--- src/rtl/dmem_port_arbiter_pkg.sv ---
// Shared definitions for the data-memory port arbiter.
//   req_id_e       : requester identity (fetch / load-store unit)
//   BE_FULL        : all-lanes byte enable used for fetch reads
//   WORD_LSB       : lowest byte-address bit that forms the RAM word address
//   MEM_AW_DEFAULT : default RAM word-address slice width
package dmem_port_arbiter_pkg;

    typedef enum logic {
        REQ_FETCH = 1'b0,
        REQ_LSU   = 1'b1
    } req_id_e;

    localparam logic [3:0]  BE_FULL        = 4'hF;
    localparam int unsigned WORD_LSB       = 2;
    localparam int unsigned MEM_AW_DEFAULT = 16;

endpackage

--- src/rtl/dmem_port_arbiter_if.sv ---
// Bundle of every request, response and RAM signal around the arbiter.
//   slave  : the arbiter's view (takes requests and mem_rdata, drives ready/rsp/mem_*)
//   master : the environment's view (fetch, LSU and the RAM together)
interface dmem_port_arbiter_if
    import dmem_port_arbiter_pkg::*;
#(
    parameter int unsigned ADDRESS_WIDTH = 32,
    parameter int unsigned DATA_WIDTH    = 32,
    parameter int unsigned MEM_AW        = MEM_AW_DEFAULT
) ();

    logic                     i_req_valid;
    logic                     i_req_ready;
    logic [ADDRESS_WIDTH-1:0] i_req_addr;
    logic                     i_rsp_valid;
    logic [DATA_WIDTH-1:0]    i_rsp_data;

    logic                     d_req_valid;
    logic                     d_req_ready;
    logic                     d_req_we;
    logic [3:0]               d_req_be;
    logic [ADDRESS_WIDTH-1:0] d_req_addr;
    logic [DATA_WIDTH-1:0]    d_req_wdata;
    logic                     d_rsp_valid;
    logic [DATA_WIDTH-1:0]    d_rsp_data;

    logic                     mem_en;
    logic                     mem_we;
    logic [3:0]               mem_be;
    logic [MEM_AW-1:0]        mem_addr;
    logic [DATA_WIDTH-1:0]    mem_wdata;
    logic [DATA_WIDTH-1:0]    mem_rdata;

    modport slave (
        input  i_req_valid, i_req_addr,
        input  d_req_valid, d_req_we, d_req_be, d_req_addr, d_req_wdata,
        input  mem_rdata,
        output i_req_ready, i_rsp_valid, i_rsp_data,
        output d_req_ready, d_rsp_valid, d_rsp_data,
        output mem_en, mem_we, mem_be, mem_addr, mem_wdata
    );

    modport master (
        output i_req_valid, i_req_addr,
        output d_req_valid, d_req_we, d_req_be, d_req_addr, d_req_wdata,
        output mem_rdata,
        input  i_req_ready, i_rsp_valid, i_rsp_data,
        input  d_req_ready, d_rsp_valid, d_rsp_data,
        input  mem_en, mem_we, mem_be, mem_addr, mem_wdata
    );

endinterface

--- src/rtl/dmem_port_arbiter_rr_picker.sv ---
// Combinational two-way grant between fetch and LSU.
//   i_valid, d_valid : request valids
//   last_grant       : requester that won the previous grant
//   grant            : some requester wins this cycle
//   winner           : which one (meaningful only when grant = 1)
// Policy macro DMEM_ARB_RR_EN: defined -> round-robin on contention,
// undefined -> LSU always wins contention.
module dmem_rr_picker
    import dmem_port_arbiter_pkg::*;
(
    input  logic    i_valid,
    input  logic    d_valid,
    input  req_id_e last_grant,
    output logic    grant,
    output req_id_e winner
);

`ifndef DMEM_ARB_RR_EN
    // History is kept by the top but does not steer fixed priority.
    logic unused_last_grant;
    assign unused_last_grant = last_grant;
`endif

    always_comb begin
        grant  = i_valid | d_valid;
        winner = REQ_FETCH;
        if (i_valid && d_valid) begin
`ifdef DMEM_ARB_RR_EN
            winner = (last_grant == REQ_LSU) ? REQ_FETCH : REQ_LSU;
`else
            winner = REQ_LSU;
`endif
        end else if (d_valid) begin
            winner = REQ_LSU;
        end
    end

endmodule

--- src/rtl/dmem_port_arbiter.sv ---
// Shares a single-port synchronous-read data RAM between instruction fetch and
// the load/store unit. One access is granted per cycle with zero grant latency;
// the owner gets read data (or a store acknowledge with data 0) one cycle later.
//   clk   : rising-edge clock
//   reset : synchronous, active-low; while low all ready/rsp_valid/mem_* are 0
//   bus   : dmem_port_arbiter_if.slave (fetch, LSU and RAM signals)
// Arbitration policy is selected by DMEM_ARB_RR_EN (see dmem_rr_picker).
module dmem_port_arbiter
    import dmem_port_arbiter_pkg::*;
#(
    parameter int unsigned ADDRESS_WIDTH = 32,
    parameter int unsigned DATA_WIDTH    = 32,
    parameter int unsigned MEM_AW        = MEM_AW_DEFAULT
) (
    input logic                  clk,
    input logic                  reset,
    dmem_port_arbiter_if.slave   bus
);

    logic    grant;
    req_id_e winner;

    req_id_e last_grant_q, last_grant_d;
    req_id_e rsp_owner_q, rsp_owner_d;
    logic    rsp_pending_q, rsp_pending_d;
    logic    rsp_is_store_q, rsp_is_store_d;

    logic                  i_req_ready, d_req_ready;
    logic                  i_rsp_valid, d_rsp_valid;
    logic [DATA_WIDTH-1:0] i_rsp_data, d_rsp_data;
    logic                  mem_en, mem_we;
    logic [3:0]            mem_be;
    logic [MEM_AW-1:0]     mem_addr;
    logic [DATA_WIDTH-1:0] mem_wdata;

    // Byte offset and bits above the RAM window do not address the RAM.
    logic unused_addr;
    assign unused_addr = ^{bus.i_req_addr[WORD_LSB-1:0], bus.d_req_addr[WORD_LSB-1:0],
                           bus.i_req_addr[ADDRESS_WIDTH-1:MEM_AW+WORD_LSB],
                           bus.d_req_addr[ADDRESS_WIDTH-1:MEM_AW+WORD_LSB]};

    dmem_rr_picker u_picker (
        .i_valid    (bus.i_req_valid),
        .d_valid    (bus.d_req_valid),
        .last_grant (last_grant_q),
        .grant      (grant),
        .winner     (winner)
    );

    always_comb begin
        i_req_ready = 1'b0;
        d_req_ready = 1'b0;
        i_rsp_valid = 1'b0;
        d_rsp_valid = 1'b0;
        i_rsp_data  = '0;
        d_rsp_data  = '0;
        mem_en      = 1'b0;
        mem_we      = 1'b0;
        mem_be      = '0;
        mem_addr    = '0;
        mem_wdata   = '0;
        if (reset && grant) begin
            mem_en = 1'b1;
            if (winner == REQ_LSU) begin
                d_req_ready = 1'b1;
                mem_we      = bus.d_req_we;
                mem_be      = bus.d_req_be;
                mem_addr    = bus.d_req_addr[MEM_AW+WORD_LSB-1:WORD_LSB];
                mem_wdata   = bus.d_req_wdata;
            end else begin
                i_req_ready = 1'b1;
                mem_be      = BE_FULL;
                mem_addr    = bus.i_req_addr[MEM_AW+WORD_LSB-1:WORD_LSB];
            end
        end
        // Response of the previous grant; a reset in this cycle drops it.
        if (reset && rsp_pending_q) begin
            if (rsp_owner_q == REQ_FETCH) begin
                i_rsp_valid = 1'b1;
                i_rsp_data  = bus.mem_rdata;
            end else begin
                d_rsp_valid = 1'b1;
                d_rsp_data  = rsp_is_store_q ? '0 : bus.mem_rdata;
            end
        end
    end

    always_comb begin
        last_grant_d   = last_grant_q;
        rsp_owner_d    = rsp_owner_q;
        rsp_is_store_d = rsp_is_store_q;
        rsp_pending_d  = grant;
        if (grant) begin
            last_grant_d   = winner;
            rsp_owner_d    = winner;
            rsp_is_store_d = (winner == REQ_LSU) && bus.d_req_we;
        end
    end

    always_ff @(posedge clk) begin
        if (!reset) begin
            last_grant_q   <= REQ_LSU;  // fetch wins the first contention
            rsp_owner_q    <= REQ_FETCH;
            rsp_pending_q  <= 1'b0;
            rsp_is_store_q <= 1'b0;
        end else begin
            last_grant_q   <= last_grant_d;
            rsp_owner_q    <= rsp_owner_d;
            rsp_pending_q  <= rsp_pending_d;
            rsp_is_store_q <= rsp_is_store_d;
        end
    end

    assign bus.i_req_ready = i_req_ready;
    assign bus.d_req_ready = d_req_ready;
    assign bus.i_rsp_valid = i_rsp_valid;
    assign bus.i_rsp_data  = i_rsp_data;
    assign bus.d_rsp_valid = d_rsp_valid;
    assign bus.d_rsp_data  = d_rsp_data;
    assign bus.mem_en      = mem_en;
    assign bus.mem_we      = mem_we;
    assign bus.mem_be      = mem_be;
    assign bus.mem_addr    = mem_addr;
    assign bus.mem_wdata   = mem_wdata;

endmodule
--- src/flat_wrapper.sv ---
// flat-port wrapper written by rule: the top's interface ports become plain ports
module dmem_port_arbiter_flat import dmem_port_arbiter_pkg::*;
#(
    parameter int unsigned ADDRESS_WIDTH = 32,
    parameter int unsigned DATA_WIDTH    = 32,
    parameter int unsigned MEM_AW        = MEM_AW_DEFAULT
)
  (clk, reset, bus_i_req_valid, bus_i_req_addr, bus_d_req_valid, bus_d_req_we, bus_d_req_be, bus_d_req_addr, bus_d_req_wdata, bus_mem_rdata, bus_i_req_ready, bus_i_rsp_valid, bus_i_rsp_data, bus_d_req_ready, bus_d_rsp_valid, bus_d_rsp_data, bus_mem_en, bus_mem_we, bus_mem_be, bus_mem_addr, bus_mem_wdata);
  dmem_port_arbiter_if #(.ADDRESS_WIDTH(ADDRESS_WIDTH), .DATA_WIDTH(DATA_WIDTH), .MEM_AW(MEM_AW)) bus_i ();
  input logic clk;
  input logic reset;
  input wire logic [$bits(bus_i.i_req_valid)-1:0] bus_i_req_valid;
  input wire logic [$bits(bus_i.i_req_addr)-1:0] bus_i_req_addr;
  input wire logic [$bits(bus_i.d_req_valid)-1:0] bus_d_req_valid;
  input wire logic [$bits(bus_i.d_req_we)-1:0] bus_d_req_we;
  input wire logic [$bits(bus_i.d_req_be)-1:0] bus_d_req_be;
  input wire logic [$bits(bus_i.d_req_addr)-1:0] bus_d_req_addr;
  input wire logic [$bits(bus_i.d_req_wdata)-1:0] bus_d_req_wdata;
  input wire logic [$bits(bus_i.mem_rdata)-1:0] bus_mem_rdata;
  output wire logic [$bits(bus_i.i_req_ready)-1:0] bus_i_req_ready;
  output wire logic [$bits(bus_i.i_rsp_valid)-1:0] bus_i_rsp_valid;
  output wire logic [$bits(bus_i.i_rsp_data)-1:0] bus_i_rsp_data;
  output wire logic [$bits(bus_i.d_req_ready)-1:0] bus_d_req_ready;
  output wire logic [$bits(bus_i.d_rsp_valid)-1:0] bus_d_rsp_valid;
  output wire logic [$bits(bus_i.d_rsp_data)-1:0] bus_d_rsp_data;
  output wire logic [$bits(bus_i.mem_en)-1:0] bus_mem_en;
  output wire logic [$bits(bus_i.mem_we)-1:0] bus_mem_we;
  output wire logic [$bits(bus_i.mem_be)-1:0] bus_mem_be;
  output wire logic [$bits(bus_i.mem_addr)-1:0] bus_mem_addr;
  output wire logic [$bits(bus_i.mem_wdata)-1:0] bus_mem_wdata;
  assign bus_i.i_req_valid = bus_i_req_valid;
  assign bus_i.i_req_addr = bus_i_req_addr;
  assign bus_i.d_req_valid = bus_d_req_valid;
  assign bus_i.d_req_we = bus_d_req_we;
  assign bus_i.d_req_be = bus_d_req_be;
  assign bus_i.d_req_addr = bus_d_req_addr;
  assign bus_i.d_req_wdata = bus_d_req_wdata;
  assign bus_i.mem_rdata = bus_mem_rdata;
  assign bus_i_req_ready = bus_i.i_req_ready;
  assign bus_i_rsp_valid = bus_i.i_rsp_valid;
  assign bus_i_rsp_data = bus_i.i_rsp_data;
  assign bus_d_req_ready = bus_i.d_req_ready;
  assign bus_d_rsp_valid = bus_i.d_rsp_valid;
  assign bus_d_rsp_data = bus_i.d_rsp_data;
  assign bus_mem_en = bus_i.mem_en;
  assign bus_mem_we = bus_i.mem_we;
  assign bus_mem_be = bus_i.mem_be;
  assign bus_mem_addr = bus_i.mem_addr;
  assign bus_mem_wdata = bus_i.mem_wdata;
  dmem_port_arbiter #(.ADDRESS_WIDTH(ADDRESS_WIDTH), .DATA_WIDTH(DATA_WIDTH), .MEM_AW(MEM_AW)) u_core (.clk(clk), .reset(reset), .bus(bus_i));
endmodule
--- config.mk ---
export PLATFORM = ihp-sg13g2
export DESIGN_NAME = dmem_port_arbiter_flat
export DESIGN_NICKNAME = d
export VERILOG_FILES = /design/src/rtl/dmem_port_arbiter_pkg.sv /design/src/rtl/dmem_port_arbiter_if.sv /design/src/rtl/dmem_port_arbiter_rr_picker.sv /design/src/rtl/dmem_port_arbiter.sv /design/src/flat_wrapper.sv
export SDC_FILE = /design/constraint.sdc
export NUM_CORES = 1
export LEC_CHECK = 0
export ABC_AREA = 1
export BUFFER_PORTS_ARGS = -buffer_cell sg13g2_buf_2
export CAP_MARGIN = 10
export CORE_UTILIZATION = 31
export CTS_CLUSTER_SIZE = 7
export DETAILED_ROUTE_END_ITERATION = 8
export GPL_TIMING_DRIVEN = 0
export HOLD_SLACK_MARGIN = 0.15
export PLACE_DENSITY = 0.89
export SYNTH_ARGS = -nofsm -noshare
export SYNTH_HDL_FRONTEND = slang
export SYNTH_SLANG_ARGS = --single-unit
--- constraint.sdc ---
create_clock -name clk -period 1.2 [get_ports clk]
set_input_delay 0.06 -clock clk [delete_from_list [all_inputs] [get_ports clk]]
set_output_delay 0.06 -clock clk [all_outputs]
set_load 0.005 [all_outputs]
==> Word-level counts from Yosys, hierarchy flattened <==
Index checks and enable logic that the tools add are counted.
{ "totals": {"elab_cells": 32, "regBits": 3, "out_inout_bits": 122, "in_bits": 137} }
{ "op_classes": {"reduce_logical": 4, "bitwise": 1, "mux": 24} }
{ "op_table": {"columns": ["operator", "n"], "rows": [
  ["$mux 32", 7],
  ["$mux 16", 2],
  ["$mux 1", 13],
  ["$mux 4", 2],
  ["$logic_and 1x1->1", 4],
  ["$or 1x1->1", 1]
]} }

==> Logic depth before layout (Yosys ltp) <==
Gate-level depths: netlist (run 1).
{ "logic_depth": {"ltp_word": 4, "ltp_mapped": 6, "mapped_depth_nobuf": 4} }

==> By module <==
From an unflattened synthesis (run 1), not the netlist that was laid out.
{ "hier_totals": {"hier_cells": 228, "area_unflattened_um2": 1981.3} }
{ "by_module_without_submodules": {"columns": ["mod", "area_per_inst_um2", "cells_per_inst", "instances", "seq_area_each_um2"], "rows": [
  ["dmem_port_arbiter", 1948.7, 224, 1, 196.0],
  ["dmem_rr_picker", 32.7, 4, 1, 0.0]
]} }

==> Worst setup path after synthesis (run 1) <==
Ideal clock, no wire load.
{ "synth_timing": {"path_type": "flip-flop to output port", "startpoint": "reg u_core.rsp_owner_q", "endpoint": "out bus_d_rsp_data[10]", "t_arrival_ns": 0.576, "path_stages_with_launch": 6, "setup_slack_ns": 0.564, "path_buffers": 1, "required_time_ns": 1.140, "cell_sequence": "dfrbpq_1 -> nand2_2 -> nor2b_2 -> nand2_2 -> buf_8 -> nor2_2"} }
{ "synth_via": {"elab_chain_len": 2} }
{ "synth_rtl": {"columns": ["item", "line_no", "source"], "rows": [
  ["start: declaration", "dmem_port_arbiter.sv:24", "req_id_e rsp_owner_q, rsp_owner_d;"],
  ["start signal: assignment", "dmem_port_arbiter.sv:108", "rsp_owner_q <= rsp_owner_d;"],
  ["$mux 32", "dmem_port_arbiter.sv:78", "if (rsp_owner_q == REQ_FETCH) begin"],
  ["$mux 32", "dmem_port_arbiter.sv:77", "if (reset && rsp_pending_q) begin"],
  ["end: declaration", "flat_wrapper.sv:25", "output wire logic [$bits(bus_i.d_rsp_data)-1:0] bus_d_rsp_data;"]
]} }
No other way between the ends.

==> Final worst setup path (run 1) <==
{ "layout_timing": {"startpoint": "reg u_core.rsp_owner_q", "endpoint": "out bus_d_rsp_data[29]"} }
The elaborated chain is that of the path after synthesis.

==> reports/results.txt, run 1 <==
The buffer type at the clock tree root is sg13g2_buf_4. The number of clock buffers inserted by TritonCTS came out at 3. In this run the critical register-to-register path is launched from u_core.rsp_owner_q. Counting every instance in the synthesized netlist gives 227. The worst hold path begins at bus_d_req_valid. In the detailed route, the total length drawn on Metal3 is 6.38 mm. Of all nets on the critical path, the largest fanout is 8. The total number of nets in the final design came out at 612. Across the run, the number of max-cap violations was 0. A synthesized cell averages 9.11 sq um.

The tools report the max-fanout violation count as 0. The launching element type of the critical path was a register. The fmax is 0.892 GHz. Placeable core region: 0.00644 sq mm. The number of cells traversed by the worst hold path is 3, and the Metal4 wire length is 242 microns. The critical path contains buffers and inverters numbering 3 combined. The routed layout has 2,143 vias.

Final number of max-transition violations: 0. The layout has 374 filler cells. The number of sinks handled by clock tree synthesis is 3, and the I/O pin count is 259.

Setup repair after global routing left no endpoint under its margin. Entering global routing, the biggest net connects 9 pins. The number of DRC markers after the initial detailed-route iteration came out at 126. For this run, the slowest stage of the critical path takes 0.19 ns.

The final setup violation count is 0, and the area of all placed cells without fillers is 0.00431 sq mm. The HPWL after detailed placement is 10.2 mm. The die is 117 microns wide. The critical path goes through nand2_2 -> nor2b_2 -> nand2_2 -> buf_8 -> buf_1 -> nor2_2 -> buf_2. The fraction of final layout cells with drive strength greater than 1 is 0.591. The tools report the capture endpoint of the worst hold path as u_core.rsp_pending_q. The most common cell type on the critical path is sg13g2_nand2_2. The logs give 0.109 for the all-layer global routing usage and 0 for the number of well-tap cells placed. The slowest stage of the critical path is the sg13g2_dfrbpq_1 cell. The area growth from synthesis to layout is 108%, and the clock slew at the register clock pins of the worst setup and hold paths is 0.03 ns. Number of setup buffers added after CTS: 0. The number of synthesized register bits is 3. The post-detailed-route wirelength per cell is 24.0 microns. The final cell count without fillers was 474; the arrival time at the worst endpoint was 1.06 ns. Clock skew on the completed layout was measured at 0 ns.

Once placement finished, the instance area stood at 0.00422 sq mm. The initial core utilization was 0.321; the wire length on Metal2 was 4.75 mm. The kind of path behind the tightest hold check is primary input to register. The final layout contains routed wiring with a total length of 11.4 mm. Grouping stages by cell kind, the critical path spends the most delay in buffers and inverters.

Number of nets with antenna violations after detailed routing: 0. The period utilization works out to 0.934. End of the worst register-to-register path: u_core.rsp_owner_q.

Buffers placed on the I/O ports in this run total 223. The clock reaches the later pin of the worst-skew pair after 0.15 ns. At the pin with the least slew margin, the transition time is 0.230 ns. The library cell used most frequently in the layout, excluding fill and tap cells, is sg13g2_buf_2.

For the hold violation count in the final report, the log shows 0. The die covers 0.0136 sq mm. The path depth of the worst reg2reg path is 3, and the register-to-register setup slack is 0.37 ns. The worst setup path is of the register to output pin kind. The tools report the number of warnings issued by yosys as 1. The number of antenna violations at the first check in global routing was 0; the wire length of the first global-routing pass was 16.1 mm. Routability-driven placement finished with a final weighted congestion of 0.644.

The run gives 0 as the total DRC errors in the routed layout. For this run the aggregate overflow at the end of global routing stands at 0. The total power divided by cell area is 160 mW/mm^2. The run finished with clean final reports. The post-synthesis instance area is 0.00207 sq mm. Summed over all failing endpoints, the final setup total negative slack is 0 ns. TritonCTS built the clock tree. The maximum level of the CTS H-tree came out at 1. Summing all flip-flop and latch instances after layout gives 147 sq um. The worst path in the final design needs a cycle of 1.12 ns, including I/O delays and setup.

The top cell types in the final layout, fill and taps aside, are sg13g2_buf_2, sg13g2_inv_1, sg13g2_nor2_1, sg13g2_nand2_1, sg13g2_nor2b_1. Counting distinct cell types in the post-synthesis netlist gives 19. The analysis attributes to cell leakage a power of 0.168 uW.

For the share of the yosys chip area belonging to registers, the log shows 0.0711. Number of optimization iterations in the first detailed-route pass: 4. In the routed layout, each cell is associated on average with a via count of 4.52. The total power draw came out at 690 uW. The run gives 2,181 as the number of global-route vias before repair. The floorplan die height is 117 microns.

The number of placed instances, taps included, is 468. The tools report the peak supply drop as 0.00194 V. Summing all multi-input logic gate instances after layout gives 0.00144 sq mm. For the total number of placement rows, the log shows 21.

The diode insertion count for antenna repair is 0. STA classifies the critical path endpoint as an output pin. Data on the critical path is required at its endpoint by 1.14 ns. The worst slew margin relative to its limit is 0.908. In this run the deepest clock path goes through 2 buffers.
==> sequential cells by signal (all words and copies together), names as in the netlist <==
register	flops
u_core.rsp_is_store_q	1
u_core.rsp_owner_q	1
u_core.rsp_pending_q	1
==> worst reg2reg max path: stages (launching register included) <==
cell	delay (ns)
sg13g2_dfrbpq_1	0.19
sg13g2_nand2_2	0.06
sg13g2_dlygate4sd3_1	0.39
sg13g2_o21ai_1	0.07
==> metrics by stage <==
step / hold WS, ns / setup slack (ns) / utilization
2_1_floorplan: 0.175 / 0.564 / -
3_3_place_gp: 0.249 / 0.424 / 0.638
3_5_place_dp: 0.257 / 0.155 / 0.656
4_1_cts: 0.186 / 0.0602 / 0.668
5_1_grt: 0.207 / 0.000476 / 0.669
6_report: 0.194 / 0.0790 / 0.669
==> worst max path at each step <==
stage | startpoint | endpoint | cells past startpoint
3_3_place_gp | u_core.rsp_owner_q | bus_i_rsp_data[14] | 6
5_1_grt | u_core.rsp_owner_q | bus_d_rsp_data[29] | 7
6_report | u_core.rsp_owner_q | bus_d_rsp_data[29] | 7
2_1_floorplan | u_core.rsp_owner_q | bus_d_rsp_data[10] | 5
4_1_cts | u_core.rsp_owner_q | bus_d_rsp_data[20] | 7
3_5_place_dp | bus_d_req_valid | bus_mem_addr[8] | 9
==> kinds of logic (layout without fill, tap and decap cells) <==
family,after synthesis,in the layout,share of synthesized area
buf+inv,61,306,0.232
simple gates,156,156,0.668
compound gates,6,6,0.0263
other cells,1,3,0.00351
flops,3,3,0.0711
==> metal layers <==
metal   track usage  share of wire  up-vias
Metal4     0.000702          0.021        0
Metal1            -              -     1160
Metal3        0.206           0.56       53
Metal5            0              0        -
Metal2        0.232           0.42      930
==> power by group <==
group	total [uW]	switching, uW	internal [uW]
logic	418	185	233
registers	143	1.86	141
clock network	128	34.8	93.1
==> final cells by class <==
class | instances | share of cell area
clock buffer | 3 | 0.0101
buffer | 18 | 0.0552
multi-input combinational | 162 | 0.333
clock inverter | 1 | 0.00126
inverter | 43 | 0.0560
tie | 3 | 0.00505
timing repair buffer | 241 | 0.505
sequential | 3 | 0.0341
==> timing repair <==
item	CTS	global route
hold endpoints to repair	2	0
hold buffers	2	0
gates resized for setup	0	2
endpoints found under the setup margin	0	9
==> cell usage after synthesis <==
| cell | count | area (sq um) |
|---|---|---|
| sg13g2_nand4_1 | 16 | 174 |
| sg13g2_buf_2 | 10 | 90.7 |
| sg13g2_nand2_1 | 35 | 254 |
| sg13g2_nor2_1 | 35 | 254 |
| sg13g2_nand3_1 | 2 | 18.1 |
| sg13g2_buf_4 | 1 | 14.5 |
| sg13g2_inv_2 | 1 | 7.26 |
| sg13g2_buf_8 | 5 | 118 |
| sg13g2_nor2b_2 | 1 | 12.7 |
| sg13g2_buf_1 | 2 | 14.5 |
| sg13g2_o21ai_1 | 2 | 18.1 |
| sg13g2_nor2_2 | 30 | 327 |
| sg13g2_inv_1 | 41 | 223 |
| sg13g2_nor2b_1 | 34 | 308 |
| sg13g2_nand2_2 | 3 | 32.7 |
| sg13g2_tiehi | 1 | 7.26 |
| sg13g2_dfrbpq_1 | 3 | 147 |
| sg13g2_inv_4 | 1 | 10.9 |
| sg13g2_a21oi_1 | 4 | 36.3 |
Note: power is estimated with default switching activity, not from simulation.
==> run 2, diff against run 1 <==
- CTS_BUF_LIST: unset -> sg13g2_buf_16
==> run 2 against run 1 <==
Effect of this change:
- power rose by 44%
- final area rose by 2.1%
- clock power rose to 3.4 times the previous value
- critical path depth did not move
- via count fell by 0.23%
- global-route usage rose by 0.052 points
- combinational power barely moved
- clock-buffer cell count did not move
- clock skew did not move
- register-to-register slack barely moved
- flip-flop and latch count did not move
==> reports/results.txt, run 2 (synthesis gave the netlist of run 1 again) <==
The run finished with clean final reports. The floorplan die height was 117 microns; the width of the chip was 117 microns. In this run, CTS created clock tree buffers numbering 3.

The period utilization is 0.909. The count of max-cap constraint violations was 0. The number of buffers added on ports works out to 223.

The hold violation count in the final report was 0; the minimum period implied by the final worst setup slack was 1.09 ns. The analysis attributes to cell leakage a power of 0.166 uW. Arrival time at the worst endpoint: 1.03 ns. Clock-pin slew was measured on the worst setup and hold paths at 0.02 ns. The clock net in this run drives a total of 3 sinks. In this run the count of I/O pins placed on the die edge is 259. The tools report the layout filler cell count as 365.

For the number of setup buffers added after CTS, the log shows 0. The total overflow left after global routing is 0. The critical path is of the register to output pin type. The most common cell after layout, fill and taps aside is sg13g2_buf_2.

The die covers 0.0136 sq mm. The mean number of vias per cell works out to 4.51. In this run the clock root is driven by a sg13g2_buf_16.

The startpoint identified for the worst hold timing path is bus_d_req_valid. Summed over all failing endpoints, the final setup total negative slack is 0 ns. For this design, the slowest cell found on the critical path is sg13g2_dfrbpq_1. Transition time of the tightest slew-check pin: 0.241 ns. TritonCTS built the clock tree. The first global-routing pass estimated 16.2 mm of wire. The post-detailed-routing wire length is 11.4 mm, and the final number of max-transition violations is 0.

Detailed placement ended at an HPWL of 10.2 mm. Tracing the worst setup path back leads to its startpoint at u_core.rsp_owner_q. After the first detailed-routing iteration, the DRC count stood at 122. Number of antenna violations at the first check in global routing: 0.

In the layout the commonest cells are sg13g2_buf_2, sg13g2_inv_1, sg13g2_nor2_1, sg13g2_nand2_1, sg13g2_nor2b_1. In the final design database the tool counted 612 nets. Total power divided by cell area: 226 mW/mm^2. The longest individual stage delay on the worst path was 0.18 ns; the area growth from synthesis to layout was 113%. Traced cell by cell, the critical path runs through nand2_2 -> nor2b_2 -> nand2_2 -> buf_8 -> buf_1 -> nor2_2 -> buf_2.

The fraction of final layout cells with drive strength greater than 1 works out to 0.586. Setup violations remaining at the end of the flow were counted as 0. No sink is reached through more buffers than the 2 on the longest clock path. For the final database, setup skew stands at 0 ns. The number of optimization iterations in the first detailed-route pass was 4. The repair_antennas step left the layout with diodes totalling 0. The tools report the placer's final routability congestion estimate as 0.644. The run gives 0 as the number of nets with antenna violations after detailed routing. For the maximum level of the CTS H-tree, the log shows 1.

The logs give 9 for the largest net degree at the start of global routing and 0 for the number of well-tap cells placed. After detailed routing, the number of remaining DRC violations is 0. IR analysis of the VDD net gives a maximum drop of 0.00495 V. The post-detailed-route wirelength per cell came out at 24.1 microns. The max-fanout violation count came out at 0. At the worst endpoint, the required time is 1.14 ns. The core utilization of the finished layout is 0.683. The floorplan step defined a core boundary enclosing 0.00644 sq mm. In this design, the critical path's most frequently occurring cell is sg13g2_nand2_2. Setup repair after global routing left no endpoint under its margin. The quantity of hold-fixing buffers added after cts was 2. The number of global-route vias before repair is 2,183. The insertion delay to the later sink of the worst-skew pair is 0.12 ns. The worst setup path is launched from a register. For the all-layer global routing usage, the log shows 0.110.

In this run the worst path has a maximum fanout of 8. The total via count in the routed design is 2,138. In this run the critical register-to-register path is launched from u_core.rsp_owner_q. STA classifies the critical path endpoint as an output pin.

The tools report the total number of placement rows as 21. Worst slew margin relative to its limit: 0.904. In the final layout, the registers with the most flip-flops are u_core.rsp_is_store_q: 1 flops, u_core.rsp_owner_q: 1 flops, u_core.rsp_pending_q: 1 flops.

The initial core utilization was 0.321; the fmax was 0.917 GHz. Post-CTS repair changed the size of 0 cells. In this run the worst hold path is classified as primary input to register.
==> run 2: path summary, 6_finish.rpt <==
check,endpoint,slack (ns),cells after the start
worst max-delay path,bus_d_rsp_data[20],0.11,7
worst min-delay path,u_core.rsp_pending_q,0.23,3
worst max register to register,u_core.rsp_owner_q,0.38,3
worst min register to register,u_core.rsp_is_store_q,0.30,2
==> run 2: metal layers <==
metal / vias up / GRT usage / routed length, microns
Metal1: 1160 / - / -
Metal4: 0 / 0.000702 / 190
Metal2: 932 / 0.233 / 4810
Metal3: 46 / 0.207 / 6430
Metal5: - / 0 / 0
==> run 2: final cells by class <==
class / instances / area, sq um / share of cell area
multi-input combinational: 162 / 1440 / 0.326
clock inverter: 1 / 5.44 / 0.00124
buffer: 18 / 238 / 0.0541
sequential: 3 / 147 / 0.0334
clock buffer: 3 / 136 / 0.0310
inverter: 43 / 241 / 0.0549
tie: 3 / 21.8 / 0.00495
timing repair buffer: 241 / 2170 / 0.494
==> run 2: stage by stage <==
stage / area [sq um] / hold slack (ns) / worst slack, ns / cells / total power [uW]
floorplan: 2080 / 0.175 / 0.564 / 229 / 306
global placement: 4110 / 0.249 / 0.424 / 452 / 532
detailed placement: 4220 / 0.257 / 0.155 / 468 / 553
CTS: 4400 / 0.223 / 0.0992 / 474 / 994
global route: 4400 / 0.249 / 0.0233 / 474 / 1040
finish: 4400 / 0.232 / 0.109 / 474 / 995
==> run 2: worst max-delay path: cells and delay by family (launching register included) <==
family,cells,cell delay (ns)
buffers and inverters,3,0.40
DFF,1,0.18
and+or+nand+nor,4,0.34
==> run 2: report_power, final <==
group          switching (uW)  total (uW)  internal, uW
clock network            68.7         433           365
logic                     186         418           233
registers                1.87         144           142
==> run 3, diff against run 2 <==
- RECOVER_POWER: unset -> 100
==> run 3 against run 2 <==
Effect of this change:
- power is 3.8% lower
- largest cell class unchanged
- clock skew stayed put
- global-route usage stayed put
- via count hardly changed
==> reports/results.txt, run 3 (synthesis gave the netlist of run 1 again) <==
The initialized floorplan defines 21 standard-cell rows. In this run the horizontal extent of the chip is 117 microns. The congestion estimate from routability-driven global placement came to 0.644. 259 I/O pins were placed. At the pin with the least slew margin, the transition time is 0.181 ns.

The final sum of negative setup slack is 0 ns. Clock skew on the completed layout was measured at 0 ns. The fraction of final layout cells with drive strength greater than 1 is 0.367, and the maximum fanout encountered on the critical timing path is 8.

At the end of the flow, the number of nets in the layout was 612. Kind of path behind the tightest hold check: primary input to register. The logs give 0.163 uW for the cell leakage power and 4 for the number of optimization iterations in the first detailed-route pass. The placeable core region came out at 0.00644 sq mm.

In the layout the commonest cells are sg13g2_buf_2, sg13g2_buf_1, sg13g2_nor2_1. The tools report the final number of max-transition violations as 0. The mean number of vias per cell is 4.51, and the total via count in the routed design is 2,137.

The largest net degree at the start of global routing is 9, and the floorplan die height is 117 microns. The run gives 0.0136 sq mm as the total die area. The final setup violation count came out at 0. The count of max-cap constraint violations came out at 0. The initial core utilization came out at 0.321.

For the post-detailed-routing wire length, the log shows 11.3 mm. The run finished with clean final reports. Most common cell after layout, fill and taps aside: sg13g2_buf_2.

After detailed routing, the average wire length per cell comes to 23.9 microns. The total power divided by cell area was 233 mW/mm^2; the clock slew at the register clock pins of the worst setup and hold paths was 0.02 ns. Fmax: 0.942 GHz. The arrival time at the worst endpoint is 1.00 ns, and the longest individual stage delay on the worst path is 0.16 ns.

Traced cell by cell, the critical path runs through buf_4 -> nand2_2 -> inv_1 -> buf_1 -> buf_1 -> buf_1 -> nand2_1 -> nand2_1 -> buf_1. The tools report the worst-case clock buffer depth as 2. STA classifies the critical path startpoint as a primary input. The run gives 2,183 as the number of global-route vias before repair. The core utilization of the finished layout was 0.638. The run gives 0.00287 V as the peak supply drop. The tools report the worst reg2reg path startpoint as u_core.rsp_owner_q. The tools report the global routing Metal2 resource utilization as 0.233. The minimum period implied by the final worst setup slack works out to 1.06 ns. Setup repair after global routing left no endpoint under its margin. For hold timing, the worst endpoint is u_core.rsp_pending_q. The clock reaches the later pin of the worst-skew pair after 0.12 ns. The setup path with the least slack is of type primary input to output pin. The largest individual stage delay along the critical path comes from the cell sg13g2_buf_1. For the hold violation count in the final report, the log shows 0.

The wire length of the first global-routing pass is 16.2 mm. The maximum level of the CTS H-tree came out at 1. By instance count, the cell type seen most on the critical path is sg13g2_buf_1.

Number of buffers added on ports: 223. In the final layout, the registers with the most flip-flops are u_core.rsp_is_store_q: 1 flops, u_core.rsp_owner_q: 1 flops, u_core.rsp_pending_q: 1 flops. Relative to the synthesized area, the layout overhead comes to 98.6%. The tools report the max-fanout violation count as 0. The end of the worst register-to-register path is u_core.rsp_owner_q. The period utilization was 0.885. The number of antenna diodes in the final layout is 0. The run gives 3 as the number of clock buffers inserted by TritonCTS. The run gives 3 as the number of sinks handled by clock tree synthesis. In this run the most used layer during global routing was Metal2. In this run, the number of DRC markers left after iteration 0 of detailed routing was 108.

The worst slew margin relative to its limit came out at 0.928. For this run, design rule violations remaining after detail routing come to 0. In this run, placement finished with an instance count of 468. The global routing Metal3 resource utilization is 0.207.

STA classifies the critical path endpoint as an output pin. TritonCTS built the clock tree. The startpoint identified for the worst hold timing path is bus_d_req_valid.

Data on the critical path is required at its endpoint by 1.14 ns. The tools report the number of well-tap cells placed as 0. The run gives 0 as the number of nets with antenna violations after detailed routing.

The HPWL after detailed placement is 10.2 mm. CTS placed an instance of sg13g2_buf_16 at the clock tree root. Path depth of the worst reg2reg path: 3.

Excluding fillers, the count of instances in the completed layout stands at 474. For the residual overflow from global routing, the log shows 0. The number of cells traversed by the worst hold path is 3, and the Metal4 track demand over resource is 0.000702. In this run the register-to-register setup slack is 0.38 ns. For the all-layer global routing usage, the log shows 0.110. For the number of antenna violations at the first check in global routing, the log shows 0.
-- run 3: changes by cell type in the layout (fill, tap and decap cells not counted) --
cell           change
sg13g2_buf_8       -4
sg13g2_nor2_2     -21
sg13g2_nor2_1     +21
sg13g2_inv_4       -1
sg13g2_buf_2      -78
sg13g2_inv_1       +1
sg13g2_buf_1      +82
-- run 3: worst max path at each step --
stage / from / endpoint / slack (ns)
final: bus_d_req_valid / bus_mem_addr[8] / 0.14
after floorplan: u_core.rsp_owner_q / bus_d_rsp_data[10] / 0.56
after global placement: u_core.rsp_owner_q / bus_i_rsp_data[14] / 0.42
after detailed placement: bus_d_req_valid / bus_mem_addr[8] / 0.16
after CTS: u_core.rsp_owner_q / bus_d_rsp_data[20] / 0.1
after global routing: u_core.rsp_owner_q / bus_d_rsp_data[20] / 0.04
-- run 3: layout make-up --
cell class,count,area (sq um)
Inverter,43,236
Clock buffer,3,136
Fill cell,430,2330
Sequential cell,3,147
Multi-Input combinational cell,162,1360
Tie cell,3,21.8
Timing Repair Buffer,241,2040
Clock inverter,1,5.44
Buffer,18,158
-- run 3: critical path: cells and delay by family --
family                 cells  cell delay, ns
AND/OR/NAND/NOR            3            0.24
buffers and inverters      6            0.70
-- run 3: power by group --
part | internal (uW) | switching, uW
clock network | 365 | 68.8
logic | 204 | 177
registers | 142 | 1.86
-- run 3: per-stage QoR --
stage | hold WS (ns) | instance area [sq um] | setup slack (ns) | power [uW]
after floorplan | 0.175 | 2080 | 0.564 | 306
after global placement | 0.249 | 4110 | 0.424 | 532
after detailed placement | 0.257 | 4220 | 0.155 | 553
after CTS | 0.223 | 4400 | 0.0992 | 994
after global routing | 0.249 | 4110 | 0.0372 | 1000
final | 0.222 | 4110 | 0.138 | 958
-- run 3: metal layers --
layer,share of wire,wire length [microns],vias up
Metal5,0,0,-
Metal4,0.019,211,0
Metal3,0.57,6440,39
Metal2,0.41,4690,937
Metal1,-,-,1161
-- run 3: repair_timing --
item / in CTS / in global routing
setup buffers: 0 / 0
endpoints found under the setup margin: 0 / 0
hold buffers: 2 / 0
resized for setup: 0 / 0
hold endpoints to repair: 2 / 0
